==> src/rtl/inst_fetch_pkg.sv <==
// Shared pipeline definitions: reset PC, NOP encoding and the branch prediction record.
package inst_fetch_pkg;

    localparam logic [31:0] RESET_PC_DEFAULT = 32'h0000_0000;
    localparam logic [31:0] NOP_INST         = 32'h0000_0013;

    typedef struct packed {
        logic        pred_taken;
        logic [31:0] alt_addr;
    } pred_rec_t;

endpackage

==> src/rtl/inst_fetch_pred_queue.sv <==
// Synchronous FIFO of outstanding branch predictions, oldest record exposed at the head.
module pred_queue
    import inst_fetch_pkg::*;
#(
    parameter int DEPTH = 4
) (
    input  logic      clk,
    input  logic      rst,
    input  logic      push,
    input  logic      pop,
    input  logic      clear,
    input  pred_rec_t wr_data,
    output pred_rec_t head,
    output logic      full,
    output logic      empty
);

    localparam int PW = $clog2(DEPTH);
    localparam int CW = PW + 1;

    logic [PW-1:0] rd_ptr;
    logic [PW-1:0] wr_ptr;
    logic [CW-1:0] count;
    pred_rec_t     mem [DEPTH];
    logic          push_ok;
    logic          pop_ok;

    assign full    = (count == CW'(DEPTH));
    assign empty   = (count == '0);
    assign head    = mem[rd_ptr];
    assign push_ok = push && !full && !clear;
    assign pop_ok  = pop && !empty && !clear;

    // NOTE: sequential state uses non-blocking assignments so every flop samples pre-edge values.
    always_ff @(posedge clk) begin
        if (rst) begin
            rd_ptr <= '0;
            wr_ptr <= '0;
            count  <= '0;
        end else if (clear) begin
            rd_ptr <= wr_ptr;
            count  <= '0;
        end else begin
            if (push_ok) wr_ptr <= wr_ptr + PW'(1);
            if (pop_ok)  rd_ptr <= rd_ptr + PW'(1);
            case ({push_ok, pop_ok})
                2'b10:   count <= count + CW'(1);
                2'b01:   count <= count - CW'(1);
                default: count <= count;
            endcase
        end
    end

    // NOTE: storage has no reset; a slot is only read after a push has written it.
    always_ff @(posedge clk) begin
        if (push_ok) mem[wr_ptr] <= wr_data;
    end

endmodule

==> src/rtl/inst_fetch.sv <==
// Fetch stage: PC, IF/ID register and decode-time branch prediction with EX-time recovery.
module inst_fetch
    import inst_fetch_pkg::*;
#(
    parameter logic [31:0] RESET_PC = RESET_PC_DEFAULT,
    parameter int          RQ_DEPTH = 4
) (
    input  logic        clk,
    input  logic        rst,
    input  logic        stall_i,
    output logic [31:0] imem_addr,
    input  logic [31:0] imem_rdata,
    input  logic        id_jmp,
    input  logic        id_is_branch,
    input  logic [31:0] id_target,
    input  logic        ex_resolve,
    input  logic        ex_taken,
    output logic [31:0] if_inst_addr,
    output logic [31:0] if_inst,
    output logic        if_valid,
    output logic        flush_o,
    output logic        stall_req_o,
    output logic        pred_err_o
);

    logic [31:0] pc;
    logic [31:0] next_pc;
    pred_rec_t   head;
    pred_rec_t   new_rec;
    logic        q_full;
    logic        q_empty;
    logic        branch_in_id;
    logic        mispredict;
    logic        push;
    logic        pop;
    logic        hold;
    logic        redirect_id;

    assign imem_addr    = pc;
    assign branch_in_id = id_is_branch && if_valid;
    assign mispredict   = ex_resolve && !q_empty && (ex_taken != head.pred_taken);
    assign pop          = ex_resolve && !q_empty;
    assign stall_req_o  = q_full && branch_in_id;
    assign push         = branch_in_id && !stall_i && !q_full && !mispredict;
    assign hold         = stall_i || stall_req_o;
    assign redirect_id  = id_jmp && if_valid;

    // The record stores the path not taken, so recovery is a single PC load.
    assign new_rec.pred_taken = id_jmp;
    assign new_rec.alt_addr   = id_jmp ? (if_inst_addr + 32'd4) : id_target;

    pred_queue #(.DEPTH(RQ_DEPTH)) u_pred_queue (
        .clk     (clk),
        .rst     (rst),
        .push    (push),
        .pop     (pop),
        .clear   (mispredict),
        .wr_data (new_rec),
        .head    (head),
        .full    (q_full),
        .empty   (q_empty)
    );

    // NOTE: next_pc gets a default before any branch so no latch can be inferred.
    always_comb begin
        next_pc = pc + 32'd4;
        if (mispredict)       next_pc = head.alt_addr;
        else if (hold)        next_pc = pc;
        else if (redirect_id) next_pc = id_target;
    end

    always_ff @(posedge clk) begin
        if (rst) begin
            pc           <= RESET_PC;
            if_inst_addr <= '0;
            if_inst      <= NOP_INST;
            if_valid     <= 1'b0;
        end else begin
            pc <= next_pc;
            if (mispredict || (redirect_id && !hold)) begin
                if_valid <= 1'b0;
            end else if (!hold) begin
                if_inst_addr <= pc;
                if_inst      <= imem_rdata;
                if_valid     <= 1'b1;
            end
        end
    end

    always_ff @(posedge clk) begin
        if (rst) begin
            flush_o    <= 1'b0;
            pred_err_o <= 1'b0;
        end else begin
            flush_o    <= mispredict;
            pred_err_o <= pred_err_o || (ex_resolve && q_empty);
        end
    end

endmodule

==> config.mk <==
export PLATFORM = asap7
export DESIGN_NAME = inst_fetch
export DESIGN_NICKNAME = d
export VERILOG_FILES = /design/src/rtl/inst_fetch_pkg.sv /design/src/rtl/inst_fetch_pred_queue.sv /design/src/rtl/inst_fetch.sv
export SDC_FILE = /design/constraint.sdc
export NUM_CORES = 1
export LEC_CHECK = 0
export ABC_AREA = 1
export BUFFER_PORTS_ARGS = -buffer_cell BUFx4_ASAP7_75t_R
export CAP_MARGIN = 20
export CELL_PAD_IN_SITES_DETAIL_PLACEMENT = 1
export CELL_PAD_IN_SITES_GLOBAL_PLACEMENT = 1
export CORE_MARGIN = 1.2
export CORE_UTILIZATION = 42
export CORNER = TC
export DETAILED_ROUTE_END_ITERATION = 8
export GPL_TIMING_DRIVEN = 0
export PLACE_DENSITY = 0.75
export SYNTH_ARGS = -nofsm -noshare
export SYNTH_HDL_FRONTEND = slang
export SYNTH_SLANG_ARGS = --single-unit
export TNS_END_PERCENT = 30
==> constraint.sdc <==
# times in ps, capacitances in fF
create_clock -name clk -period 300 [get_ports clk]
set_input_delay 0 -clock clk [delete_from_list [all_inputs] [get_ports clk]]
set_output_delay 0 -clock clk [all_outputs]
set_load 5 [all_outputs]
==> summary.md, run 1 <==
| Metric | Value |
|---|---|
| Run status | `finished, violations left` |
| CP Max Fanout | `7` |
| Terminus of the critical flop-to-flop path | `u_pred_queue.mem[0][23]$_DFFE_PP_` |
| Maximum clock insertion buffer count | `3` |
| Violations in the final reports | `setup timing` |
| Fraction of the mapped netlist area in adder cells | `0%` |
| Top routing layer in use | `M5` |
| Total Routing Usage GR | `13.2%` |
| Simple-gate share of the synthesized area | `22.6%` |
| Post-layout nets | `2,240` |
| Area of placed instances | `232 um2` |
| Clock root buffer | `BUFx8_ASAP7_75t_R` |
| Area added between synthesis and finish | `27.1%` |
| Core Footprint | `484 um2` |
| Reported leakage power | `about 260 nW` |
| Fill count | `3,480` |
| Number of buffers added on ports | `168` |
| Post-synthesis register bit count | `240` |
| Final Wtd Congestion | `0.604` |
| R2R Setup Slk | `-29 ps` |
| Transition time of the tightest slew-check pin | `83.1 ps` |
| Synthesized netlist net count | `1,791` |
| Setup violations, final | `236` |
| Period utilisation layout | `110%` |
| Proportion of layout cells with a drive suffix above 1 | `32.5%` |
| Post-route M2 wirelength | `about 2600 um` |
| Overflow left after global routing | `0` |
| Critical Path AT | `approximately 400 ps` |
| Headroom to the max-slew limit | `74.0%` |
| First-pass GRT wire length | `9940 um` |
| Minimum hold slack | `2.54 ps` |
| ANT nets after route | `0` |
| Number of primary I/O pins | `around 170` |
| CP required | `~370 ps` |
| Unrepaired setup endpoints after global routing | `yes` |
| Hold violation total from the final report | `0` |
| Insertion delay of the later-clocked pin in the worst-skew pair | `88 ps` |
| Via count | `17,700` |
| Sequential fraction of the synthesis area | `33.7%` |
| Max Transition Viols Final | `0` |
| Final Routed Wirelength | `6900 um` |
| Startpoint-to-endpoint class of the critical path | `flop to flop` |
| Type of element capturing the critical path | `flop` |
| DP Wirelength | `around 5100 um` |
| Starting density of the core | `42.9%` |
| CTS tree | `done` |
| Row count | `81` |
| Total Die Area | `607 um2` |
| Via density per instance | `approximately 7.5` |
| Fin Clk Skew | `8.93 ps` |
| Pwr/cell area | `11,000 mW/mm2` |
| Xor-xnor portion of the synthesized cell area | `1.08%` |
| Number of max-capacitance violations reported | `0` |
| Mapped Area | `208 um2` |
| Compound-gate portion of the synthesized area | `between 30% and 40%` |
| Synth unique cells | `30` |
| Area of all placed cells without fillers | `264 um2` |
| Number of cells on the worst reg-to-reg path | `12` |
| Vias in the first global route | `16,400` |
| IR Drop Worst-Case VDD | `4.81 mV` |
| PnR worst setup slack | `-29.4 ps` |
| Peak Freq | `3.04 GHz` |
| Flip-flop cell with the highest count after synthesis | `DFFHQNx1_ASAP7_75t_R` |
| End of the critical path | `u_pred_queue.mem[0][23]$_DFFE_PP_` |
| Count of yosys warnings during synthesis | `1` |
| Syn avg cell area | `around 0.12 um2` |
| Shortest period the worst path allows | `329 ps` |
| Depth of the CTS H-tree | `1` |
| TritonCTS buffer count | `16` |
| Final antenna diode count | `0` |
| Largest family of logic cells by synthesized area | `compound AO/OA/AOI/OAI gates` |
| Worst-path clk slew | `18 ps` |
| CTS sink count | `240` |
| Largest net degree at the start of global routing | `23` |
| Height of the die | `24.6 um` |
| Detailed-routed wire length on M3 | `3550 um` |
| Wire length per cell | `2.95 um` |
| Length of routed M4 wiring | `556 um` |
| Async set or reset register ratio after synthesis | `0%` |
| Crit path launch type | `flop` |
| Class of the worst hold path | `primary input to flop` |
| Horizontal die dimension | `24.6 um` |
| 1st-pass router iterations | `4` |
| Residual DRC | `0` |
| Cells after Synth | `1,720` |
| DRC violation total after the first TritonRoute iteration | `a little over 200` |
==> layout make-up <==
type	count	area, um2	area share, %
clock buffers	25	6.59	2.50
flip-flops and latches	240	70.0	26.5
repair buffers	431	38.1	14.5
inverters	158	7.20	2.73
clock inverters	3	0.496	0.188
multi-input cells	1207	124	46.9
well taps	162	4.72	1.79
plain buffers	115	12.8	4.86
==> placed cells by master (no fill, tap or decap), drive strengths merged, types with 13 or more instances in the layout <==
master / instances
AND2: 31
AND3: 17
AO21: 307
AOI21: 149
AOI22: 33
BUF: 571
DFFHQN: 240
INV: 160
NAND2: 254
NAND3: 15
NOR2: 180
OAI21: 168
XOR2: 13
==> synth_stat cells, types with 2 or more instances <==
cell type               n  area share (%)
AOI21x1_ASAP7_75t_R   149             8.4
AO22x1_ASAP7_75t_R      3            0.19
AOI22x1_ASAP7_75t_R    33             2.3
NOR2x2_ASAP7_75t_R      3            0.21
BUFx3_ASAP7_75t_R      11            0.46
BUFx4f_ASAP7_75t_R      4            0.22
AO21x1_ASAP7_75t_R    307              13
OA21x2_ASAP7_75t_R     12            0.59
OAI22x1_ASAP7_75t_R     2            0.14
NAND3x1_ASAP7_75t_R    15             1.2
INVx1_ASAP7_75t_R     151             3.2
INVx2_ASAP7_75t_R       6            0.17
DFFHQNx1_ASAP7_75t_R  240              34
AND3x1_ASAP7_75t_R     17            0.72
BUFx2_ASAP7_75t_R      86             3.0
XOR2x2_ASAP7_75t_R     13             1.0
OR2x2_ASAP7_75t_R       3            0.13
AOI211x1_ASAP7_75t_R    6            0.51
NAND2x1_ASAP7_75t_R   248              10
AND2x2_ASAP7_75t_R     31             1.3
NOR3x1_ASAP7_75t_R      4            0.31
OAI21x1_ASAP7_75t_R   168             9.4
NOR2x1_ASAP7_75t_R    177             7.5
OR3x1_ASAP7_75t_R       8            0.34
NAND2x2_ASAP7_75t_R     6            0.42
BUFx6f_ASAP7_75t_R     13            0.91
==> metal layers <==
| metal | up-vias | GRT usage [%] |
|---|---|---|
| M1 | 6560 | - |
| M2 | 9990 | 30.1 |
| M3 | 970 | 29.1 |
| M4 | 153 | 1.88 |
| M5 | 0 | 2.42 |
| M6 | 0 | 0 |
| M7 | - | 0 |
==> what timing repair did <==
item | CTS | global route
setup buffers | 28 | 12
hold buffers | 211 | 0
setup endpoints to repair | 238 | 238
resized for setup | 79 | 50
endpoints found under the hold margin | 229 | 0
gates cloned | 8 | 5
pin swaps | 35 | 24
==> through the flow <==
step | worst slack [ps] | std cells | util [%] | power (mW) | setup TNS (ps)
floorplan | -10.5 | 1720 | - | 1.81 | -735
global placement | -68.1 | 2050 | 47.8 | 1.98 | -12674
detailed placement | -69.5 | 2050 | 47.8 | 1.99 | -13005
CTS | -23.6 | 2325 | 53.7 | 2.87 | -3834
global route | -36.7 | 2341 | 54.5 | 2.95 | -6131
finish | -29.4 | 2341 | 54.5 | 2.89 | -4469
==> critical path, cell delays in order, from the launching register on <==
cell                  delay [ps]
DFFHQNx1_ASAP7_75t_R          55
BUFx6f_ASAP7_75t_R            28
BUFx12f_ASAP7_75t_R           19
OAI21x1_ASAP7_75t_R           10
NOR2x1_ASAP7_75t_R            18
OAI21x1_ASAP7_75t_R           12
AOI21x1_ASAP7_75t_R           25
NOR2x2_ASAP7_75t_R            26
BUFx6f_ASAP7_75t_R            29
NAND2x2_ASAP7_75t_R           30
BUFx6f_ASAP7_75t_R            29
NOR2x2_ASAP7_75t_R            12
AOI21x1_ASAP7_75t_R           14
==> flip-flops by register name (all words and copies together) (netlist names), 2 cells and up, named ones only <==
signal / cells
if_inst: 32
if_inst_addr: 32
imem_addr: 32
u_pred_queue.count: 3
u_pred_queue.mem: 132
u_pred_queue.rd_ptr: 2
u_pred_queue.wr_ptr: 2
==> report_power, final <==
part	total, mW	leakage (nW)	internal (mW)	switching (mW)
clock network	0.831	10.5	0.465	0.366
registers	1.20	52.9	1.13	0.0694
logic	0.864	194	0.387	0.477
total	2.89	257	1.98	0.912
==> worst min-delay path by stage <==
stage	startpoint	end	slack [ps]	cells past startpoint
2_1_floorplan	imem_rdata[12]	if_inst[12]$_SDFFE_PP0P_	5	2
3_3_place_gp	imem_rdata[12]	if_inst[12]$_SDFFE_PP0P_	32	3
3_5_place_dp	imem_rdata[22]	if_inst[22]$_SDFFE_PP0P_	32	3
4_1_cts	id_target[21]	imem_addr[21]$_SDFFE_PP0P_	0.2	6
5_1_grt	id_target[21]	imem_addr[21]$_SDFFE_PP0P_	0.1	6
6_report	id_target[3]	u_pred_queue.mem[2][3]$_DFFE_PP_	3	5
==> logic make-up (layout without fill, tap and decap cells) <==
family                    after synthesis  after routing
AOI/OAI and AO/OA                     680            680
xor gates and xnor gates               14             14
buffers and inverters                 273            732
DFF                                   240            240
and+or+nand+nor                       513            513
No activity file was read; power rests on OpenSTA's default activity.
==> run 2: changes to the inputs <==
--- a/config.mk
+++ b/config.mk
@@ -15,7 +15,7 @@
 export CORNER = TC
 export DETAILED_ROUTE_END_ITERATION = 8
 export GPL_TIMING_DRIVEN = 0
-export PLACE_DENSITY = 0.75
+export PLACE_DENSITY_LB_ADDON = 0.1
 export SYNTH_ARGS = -nofsm -noshare
 export SYNTH_HDL_FRONTEND = slang
 export SYNTH_SLANG_ARGS = --single-unit
==> run 2 against run 1 <==
Compared with the run above: cell area up 0.95%; clock-buffer cell count up 1; largest power group unchanged; critical path type unchanged; first-iteration DRC count up 35%; the flow still finishes with violations (setup timing); non-clock buffer count up 16; critical endpoint is now u_pred_queue.mem[3][24]$_DFFE_PP_; sequential share of layout area down 0.25 points; worst setup slack better by 1.1 ps.
==> summary.md, run 2 (same netlist as run 1, synthesis figures left out) <==
| Metric | Value |
|---|---|
| Starting density of the core | `42.9% (unchanged)` |
| Height of the die | `24.6 um (unchanged)` |
| Wire length per cell | `2.97 um (was 2.95 um)` |
| Post-layout nets | `2,259 (was 2,240)` |
| DRC violation total after the first TritonRoute iteration | `273 (was 202)` |
| Maximum clock insertion buffer count | `3 (unchanged)` |
| Final Routed Wirelength | `7010 um (was 6900 um)` |
| Commonest cells after routing, fill and taps aside | `307 x AO21x1_ASAP7_75t_R, 280 x BUFx2_ASAP7_75t_R, 240 x DFFHQNx1_ASAP7_75t_R, 215 x NAND2x1_ASAP7_75t_R, 169 x BUFx4_ASAP7_75t_R (was 305 x AO21x1_ASAP7_75t_R, 276 x BUFx2_ASAP7_75t_R, 240 x DFFHQNx1_ASAP7_75t_R, 215 x NAND2x1_ASAP7_75t_R, 169 x BUFx4_ASAP7_75t_R)` |
| Pwr/cell area | `10,800 mW/mm2 (was 11,000 mW/mm2)` |
| Peak Freq | `3.05 GHz (was 3.04 GHz)` |
| Largest Register | `u_pred_queue.mem (unchanged)` |
| Fin Clk Skew | `8.68 ps (was 8.93 ps)` |
| Period utilisation layout | `109% (was 110%)` |
| Insertion delay of the later-clocked pin in the worst-skew pair | `87 ps (was 88 ps)` |
| Placement-stage worst setup slack | `-66.2 ps (was -69.5 ps)` |
| Fill count | `3,510 (was 3,480)` |
| Reported leakage power | `263 nW (was 257 nW)` |
| Vias in the first global route | `16,500 (was 16,400)` |
| Commonest non-fill, non-tap cell in the layout | `AO21x1_ASAP7_75t_R (unchanged)` |
| Clock root buffer | `BUFx8_ASAP7_75t_R (unchanged)` |
| Via density per instance | `7.57 (was 7.55)` |
| CP required | `368 ps (was 370 ps)` |
| Area added between synthesis and finish | `28.3% (was 27.1%)` |
| Startpoint-to-endpoint class of the critical path | `flop to flop (unchanged)` |
| Number of flip-flops under the largest register name | `132 (unchanged)` |
| IR Drop Worst-Case VDD | `4.28 mV (was 4.81 mV)` |
| Proportion of layout cells with a drive suffix above 1 | `33.0% (was 32.5%)` |
| Overflow left after global routing | `0 (unchanged)` |
| Final antenna diode count | `0 (unchanged)` |
| Horizontal die dimension | `24.6 um (unchanged)` |
| Number of max-capacitance violations reported | `0 (unchanged)` |
| CP Max Fanout | `8 (was 7)` |
| CTS tree | `done (unchanged)` |
| Type of element capturing the critical path | `flop (unchanged)` |
| Class of the worst hold path | `primary input to flop (unchanged)` |
| Run status | `finished, violations left (unchanged)` |
| Total area of multi-input combinational cells | `124 um2 (about the same)` |
| ANT nets after route | `0 (unchanged)` |
| Via count | `17,900 (was 17,700)` |
| 1st-pass router iterations | `6 (was 4)` |
| DP Wirelength | `5110 um (was 5080 um)` |
| Core Footprint | `484 um2 (unchanged)` |
| Total Die Area | `607 um2 (unchanged)` |
| TritonCTS buffer count | `16 (unchanged)` |
| Total Routing Usage GR | `13.5% (was 13.2%)` |
| Headroom to the max-slew limit | `73.4% (was 74.0%)` |
| Register cell area after layout | `70.0 um2 (unchanged)` |
| Number of buffers added on ports | `168 (unchanged)` |
| Largest net degree at the start of global routing | `22 (was 23)` |
| Hold violation total from the final report | `0 (unchanged)` |
| Post-route setup TNS | `-3597 ps (was -4469 ps)` |
| Violations in the final reports | `setup timing (unchanged)` |
| PnR worst setup slack | `-28.4 ps (was -29.4 ps)` |
| Final Wtd Congestion | `0.621 (was 0.604)` |
| Setup violations, final | `227 (was 236)` |
| Transition time of the tightest slew-check pin | `85.0 ps (was 83.1 ps)` |
| First-pass GRT wire length | `10,100 um (was 9940 um)` |
| Depth of the CTS H-tree | `1 (unchanged)` |
| Unrepaired setup endpoints after global routing | `yes (unchanged)` |
| Final design utilization | `55.0% (was 54.5%)` |
| Shortest period the worst path allows | `328 ps (was 329 ps)` |
| Number of primary I/O pins | `171 (unchanged)` |
| Crit path launch type | `flop (unchanged)` |
| CTS sink count | `240 (unchanged)` |
| Residual DRC | `0 (unchanged)` |
| Row count | `81 (unchanged)` |
| Worst-path clk slew | `16 ps (was 18 ps)` |
| Max Transition Viols Final | `0 (unchanged)` |
| Critical Path AT | `397 ps (was 399 ps)` |
run 2: changes by cell type in the layout (fill, tap and decap cells not counted), moves of 3 or more:
cell	before	now
BUFx6f_ASAP7_75t_R	36	57
BUFx3_ASAP7_75t_R	48	41
BUFx2_ASAP7_75t_R	276	280
NOR2x2_ASAP7_75t_R	13	16
run 2: final cells by class:
type	count	share of cell area, %
Buffer	113	4.96
Clock buffer	26	2.38
Clock inverter	2	0.0548
Inverter	158	2.72
Multi-Input combinational cell	1210	46.6
Sequential cell	240	26.3
Tap cell	162	1.77
Timing Repair Buffer	449	15.2
run 2: what timing repair did:
| action | 4_1_cts | 5_1_grt |
|---|---|---|
| hold buffers | 213 | 2 |
| endpoints found under the setup margin | 238 | 238 |
| gates resized for setup | 131 | 51 |
| pin swaps | 34 | 12 |
| setup buffers | 36 | 8 |
| gates cloned | 21 | 6 |
| endpoints found under the hold margin | 220 | 4 |
run 2: critical path, cell delays in order (launching register included):
cell and delay [ps]:
DFFHQNx1_ASAP7_75t_R 53, BUFx6f_ASAP7_75t_R 29, INVx6_ASAP7_75t_R 14, NAND2x1_ASAP7_75t_R 11, AOI21x1_ASAP7_75t_R 18, OAI21x1_ASAP7_75t_R 14, AOI21x1_ASAP7_75t_R 27, NOR2x2_ASAP7_75t_R 22
BUFx6f_ASAP7_75t_R 27, NAND2x2_ASAP7_75t_R 34, BUFx6f_ASAP7_75t_R 27, NOR2x1_ASAP7_75t_R 11, AOI21x1_ASAP7_75t_R 16
run 2: where the power goes:
group / switching (mW) / total, mW / internal (mW)
Clock: 0.358 / 0.795 / 0.438
Sequential: 0.0700 / 1.20 / 1.13
Combinational: 0.483 / 0.877 / 0.394
run 2: worst paths after layout:
path / to / from / depth (start not counted) / slack, ps
setup / recovery: u_pred_queue.mem[3][24]$_DFFE_PP_ / flop / 12 / -28
hold / removal: imem_addr[2]$_SDFFE_PP0P_ / id_target[2] / 6 / 3
setup reg to reg: u_pred_queue.mem[3][24]$_DFFE_PP_ / flop / 12 / -28
hold reg to reg: if_inst[1]$_SDFFE_PP1P_ / if_inst[1]$_SDFFE_PP1P_ / 1 / 52
run 2: per-stage QoR:
step                instance area (um2)  hold WS, ps  instances  total power, mW
CTS                                 264       0.0578       2348             2.85
global route                        266        0.693       2360             2.93
finish                              266         3.49       2360             2.87
floorplan                           210         4.54       1720             1.81
detailed placement                  232         32.0       2050             1.99
global placement                    232         31.4       2050             1.98
run 2: routing by layer:
| layer | global-route usage (%) | up-vias | wire [um] |
|---|---|---|---|
| M1 | - | 6602 | - |
| M2 | 30.9 | 10100 | 2710 |
| M3 | 29.6 | 972 | 3600 |
| M4 | 1.76 | 166 | 493 |
| M5 | 2.51 | 4 | 196 |
| M6 | 0.0100 | 2 | 0 |
| M7 | 0.128 | - | 8 |
==> run 3: changes to the inputs <==
--- a/config.mk
+++ b/config.mk
@@ -10,12 +10,13 @@
 export CAP_MARGIN = 20
 export CELL_PAD_IN_SITES_DETAIL_PLACEMENT = 1
 export CELL_PAD_IN_SITES_GLOBAL_PLACEMENT = 1
+export CORE_ASPECT_RATIO = 0.5
 export CORE_MARGIN = 1.2
 export CORE_UTILIZATION = 42
 export CORNER = TC
 export DETAILED_ROUTE_END_ITERATION = 8
 export GPL_TIMING_DRIVEN = 0
-export PLACE_DENSITY_LB_ADDON = 0.1
+export PLACE_DENSITY = 0.81
 export SYNTH_ARGS = -nofsm -noshare
 export SYNTH_HDL_FRONTEND = slang
 export SYNTH_SLANG_ARGS = --single-unit
==> run 3 against run 2 <==
Compared with the run above: the flow still finishes with violations (setup timing); critical path depth did not move; critical path type unchanged; utilization decreased by 1.1 points; wire length increased by 0.44%; flip-flop and latch count did not move; worst setup slack lost 14 ps; largest cell class unchanged; critical endpoint is now if_inst_addr[2]$_SDFFE_PP0P_.
==> summary.md, run 3 (same netlist as run 1, synthesis figures left out) <==
| Metric | Value |
|---|---|
| Height of the die | `18.1 um (was 24.6 um)` |
| Via count | `18,100 (was 17,900)` |
| Period utilisation layout | `114% (was 109%)` |
| Vias in the first global route | `16,500 (about the same)` |
| Fin Clk Skew | `9.75 ps (was 8.68 ps)` |
| ANT nets after route | `0 (unchanged)` |
| Headroom to the max-slew limit | `70.8% (was 73.4%)` |
| Maximum clock insertion buffer count | `3 (unchanged)` |
| Hold violation total from the final report | `0 (unchanged)` |
| Violations in the final reports | `setup timing (unchanged)` |
| CTS tree | `done (unchanged)` |
| Shortest period the worst path allows | `342 ps (was 328 ps)` |
| Length of routed M4 wiring | `835 um (was 493 um)` |
| Overflow left after global routing | `0 (unchanged)` |
| Largest Register | `u_pred_queue.mem (unchanged)` |
| Startpoint-to-endpoint class of the critical path | `flop to flop (unchanged)` |
| Final cell count without fillers | `2,314 (was 2,360)` |
| Largest net degree at the start of global routing | `26 (was 22)` |
| Starting density of the core | `43.0% (was 42.9%)` |
| Number of max-capacitance violations reported | `0 (unchanged)` |
| Clock root buffer | `BUFx8_ASAP7_75t_R (unchanged)` |
| Proportion of layout cells with a drive suffix above 1 | `31.8% (was 33.0%)` |
| Wire length per cell | `3.04 um (was 2.97 um)` |
| Run status | `finished, violations left (unchanged)` |
| First-pass GRT wire length | `10,000 um (was 10,100 um)` |
| Crit path launch type | `flop (unchanged)` |
| Commonest cells after routing, fill and taps aside | `306 x AO21x1_ASAP7_75t_R, 291 x BUFx2_ASAP7_75t_R, 240 x DFFHQNx1_ASAP7_75t_R, 219 x NAND2x1_ASAP7_75t_R, 170 x NOR2x1_ASAP7_75t_R (was 307 x AO21x1_ASAP7_75t_R, 280 x BUFx2_ASAP7_75t_R, 240 x DFFHQNx1_ASAP7_75t_R, 215 x NAND2x1_ASAP7_75t_R, 169 x BUFx4_ASAP7_75t_R)` |
| Detailed-routed wire length on M3 | `3400 um (was 3600 um)` |
| CP required | `366 ps (was 368 ps)` |
| Horizontal die dimension | `33.8 um (was 24.6 um)` |
| IR Drop Worst-Case VDD | `4.09 mV (was 4.28 mV)` |
| Number of primary I/O pins | `171 (unchanged)` |
| Critical Path AT | `408 ps (was 397 ps)` |
| Worst-path clk slew | `20 ps (was 16 ps)` |
| Number of flip-flops under the largest register name | `132 (unchanged)` |
| Minimum hold slack | `2.08 ps (was 3.49 ps)` |
| Core Footprint | `483 um2 (was 484 um2)` |
| Area added between synthesis and finish | `25.3% (was 28.3%)` |
| Row count | `57 (was 81)` |
| Register cell area after layout | `70.0 um2 (unchanged)` |
| 1st-pass router iterations | `7 (was 6)` |
| CP Max Fanout | `8 (unchanged)` |
| Class of the worst hold path | `primary input to flop (unchanged)` |
| Final antenna diode count | `0 (unchanged)` |
| CTS sink count | `240 (unchanged)` |
| DP Wirelength | `4950 um (was 5110 um)` |
| Total Routing Usage GR | `13.3% (was 13.5%)` |
| TritonCTS buffer count | `14 (was 16)` |
| Total Die Area | `613 um2 (was 607 um2)` |
| Via density per instance | `7.81 (was 7.57)` |
| Depth of the CTS H-tree | `1 (unchanged)` |
| Max Transition Viols Final | `0 (unchanged)` |
| Type of element capturing the critical path | `flop (unchanged)` |
| Setup violations, final | `234 (was 227)` |
| Commonest non-fill, non-tap cell in the layout | `AO21x1_ASAP7_75t_R (unchanged)` |
| Transition time of the tightest slew-check pin | `93.6 ps (was 85.0 ps)` |
| Total area of multi-input combinational cells | `123 um2 (was 124 um2)` |
| Insertion delay of the later-clocked pin in the worst-skew pair | `87 ps (about the same)` |
| DRC violation total after the first TritonRoute iteration | `234 (was 273)` |
| Placed cells | `2,031 (was 2,050)` |
| Post-layout nets | `2,237 (was 2,259)` |
| Pwr/cell area | `10,500 mW/mm2 (was 10,800 mW/mm2)` |
| Fill count | `3,486 (was 3,510)` |
| Post-route M2 wirelength | `2530 um (was 2710 um)` |
| Residual DRC | `0 (unchanged)` |
| Unrepaired setup endpoints after global routing | `yes (unchanged)` |
| Reported leakage power | `250 nW (was 263 nW)` |
| PnR worst setup slack | `-42.3 ps (was -28.4 ps)` |
| Final Routed Wirelength | `7040 um (was 7010 um)` |
| Final Wtd Congestion | `0.620 (was 0.621)` |
| Peak Freq | `2.92 GHz (was 3.05 GHz)` |
| Number of buffers added on ports | `168 (unchanged)` |
-- run 3: cell count changes in the layout (fill, tap and decap cells not counted), moves of 4 or more --
cell / previous run / this run
BUFx6f_ASAP7_75t_R: 57 / 33
BUFx2_ASAP7_75t_R: 280 / 291
NOR2x2_ASAP7_75t_R: 16 / 10
NAND2x2_ASAP7_75t_R: 41 / 36
NOR2x1_ASAP7_75t_R: 165 / 170
BUFx3_ASAP7_75t_R: 41 / 37
BUFx4f_ASAP7_75t_R: 7 / 3
NAND2x1_ASAP7_75t_R: 215 / 219
-- run 3: layer usage --
layer	global-route usage (%)	up-vias	share of wire (%)
M3	27.7	1262	48
M1	-	6550	-
M4	3.71	242	12
M7	0	-	0
M5	2.81	2	3.8
M6	0	0	0.028
M2	30.4	10000	36
-- run 3: final timing paths --
path                            slack [ps]                               from  cells past startpoint                                 to
worst min register to register          51  u_pred_queue.mem[3][17]$_DFFE_PP_                      1  u_pred_queue.mem[3][17]$_DFFE_PP_
worst min-delay path                     2                       id_target[4]                      5   u_pred_queue.mem[3][4]$_DFFE_PP_
worst max register to register         -42                               flop                     12       if_inst_addr[2]$_SDFFE_PP0P_
worst max-delay path                   -42                               flop                     12       if_inst_addr[2]$_SDFFE_PP0P_
-- run 3: power by group --
part	leakage (nW)	internal (mW)	total [mW]	switching, mW
Sequential	52.9	1.12	1.19	0.0700
Combinational	190	0.387	0.865	0.478
Clock	7.36	0.321	0.667	0.346
-- run 3: repair_timing --
action,CTS,global route
resized for setup,67,32
endpoints found under the hold margin,223,4
hold buffers,220,1
endpoints found under the setup margin,238,236
setup buffers,22,8
gates cloned,5,6
pin swaps,15,16
-- run 3: worst max-delay path, cell delays in order (launching register included) --
cell and delay [ps]:
DFFHQNx1_ASAP7_75t_R 54, BUFx6f_ASAP7_75t_R 28, BUFx12f_ASAP7_75t_R 20, OAI21x1_ASAP7_75t_R 13, NOR2x1_ASAP7_75t_R 20, OAI21x1_ASAP7_75t_R 17
AOI21x1_ASAP7_75t_R 17, BUFx6f_ASAP7_75t_R 24, NOR3x2_ASAP7_75t_R 26, BUFx12f_ASAP7_75t_R 31, BUFx12f_ASAP7_75t_R 22, NAND2x1_ASAP7_75t_R 13
AOI21x1_ASAP7_75t_R 15
-- run 3: area by class of cell --
| class | instances | share of cell area [%] |
|---|---|---|
| Buffer | 115 | 4.76 |
| Clock buffer | 18 | 1.74 |
| Timing Repair Buffer | 429 | 14.6 |
| Multi-Input combinational cell | 1208 | 47.4 |
| Clock inverter | 3 | 0.202 |
| Inverter | 158 | 2.76 |
| Tap cell | 143 | 1.60 |
| Sequential cell | 240 | 26.9 |
-- run 3: stage by stage --
| step | TNS, ps | worst slack, ps | util [%] | power [mW] | instance area (um2) |
|---|---|---|---|---|---|
| 3_5_place_dp | -12669 | -74.0 | 47.8 | 1.99 | 231 |
| 3_3_place_gp | -12248 | -73.7 | 47.8 | 1.98 | 231 |
| 4_1_cts | -4729 | -28.5 | 53.3 | 2.70 | 257 |
| 2_1_floorplan | -735 | -10.5 | - | 1.81 | 210 |
| 6_report | -5680 | -42.3 | 53.8 | 2.72 | 260 |
| 5_1_grt | -8144 | -49.3 | 53.8 | 2.78 | 260 |
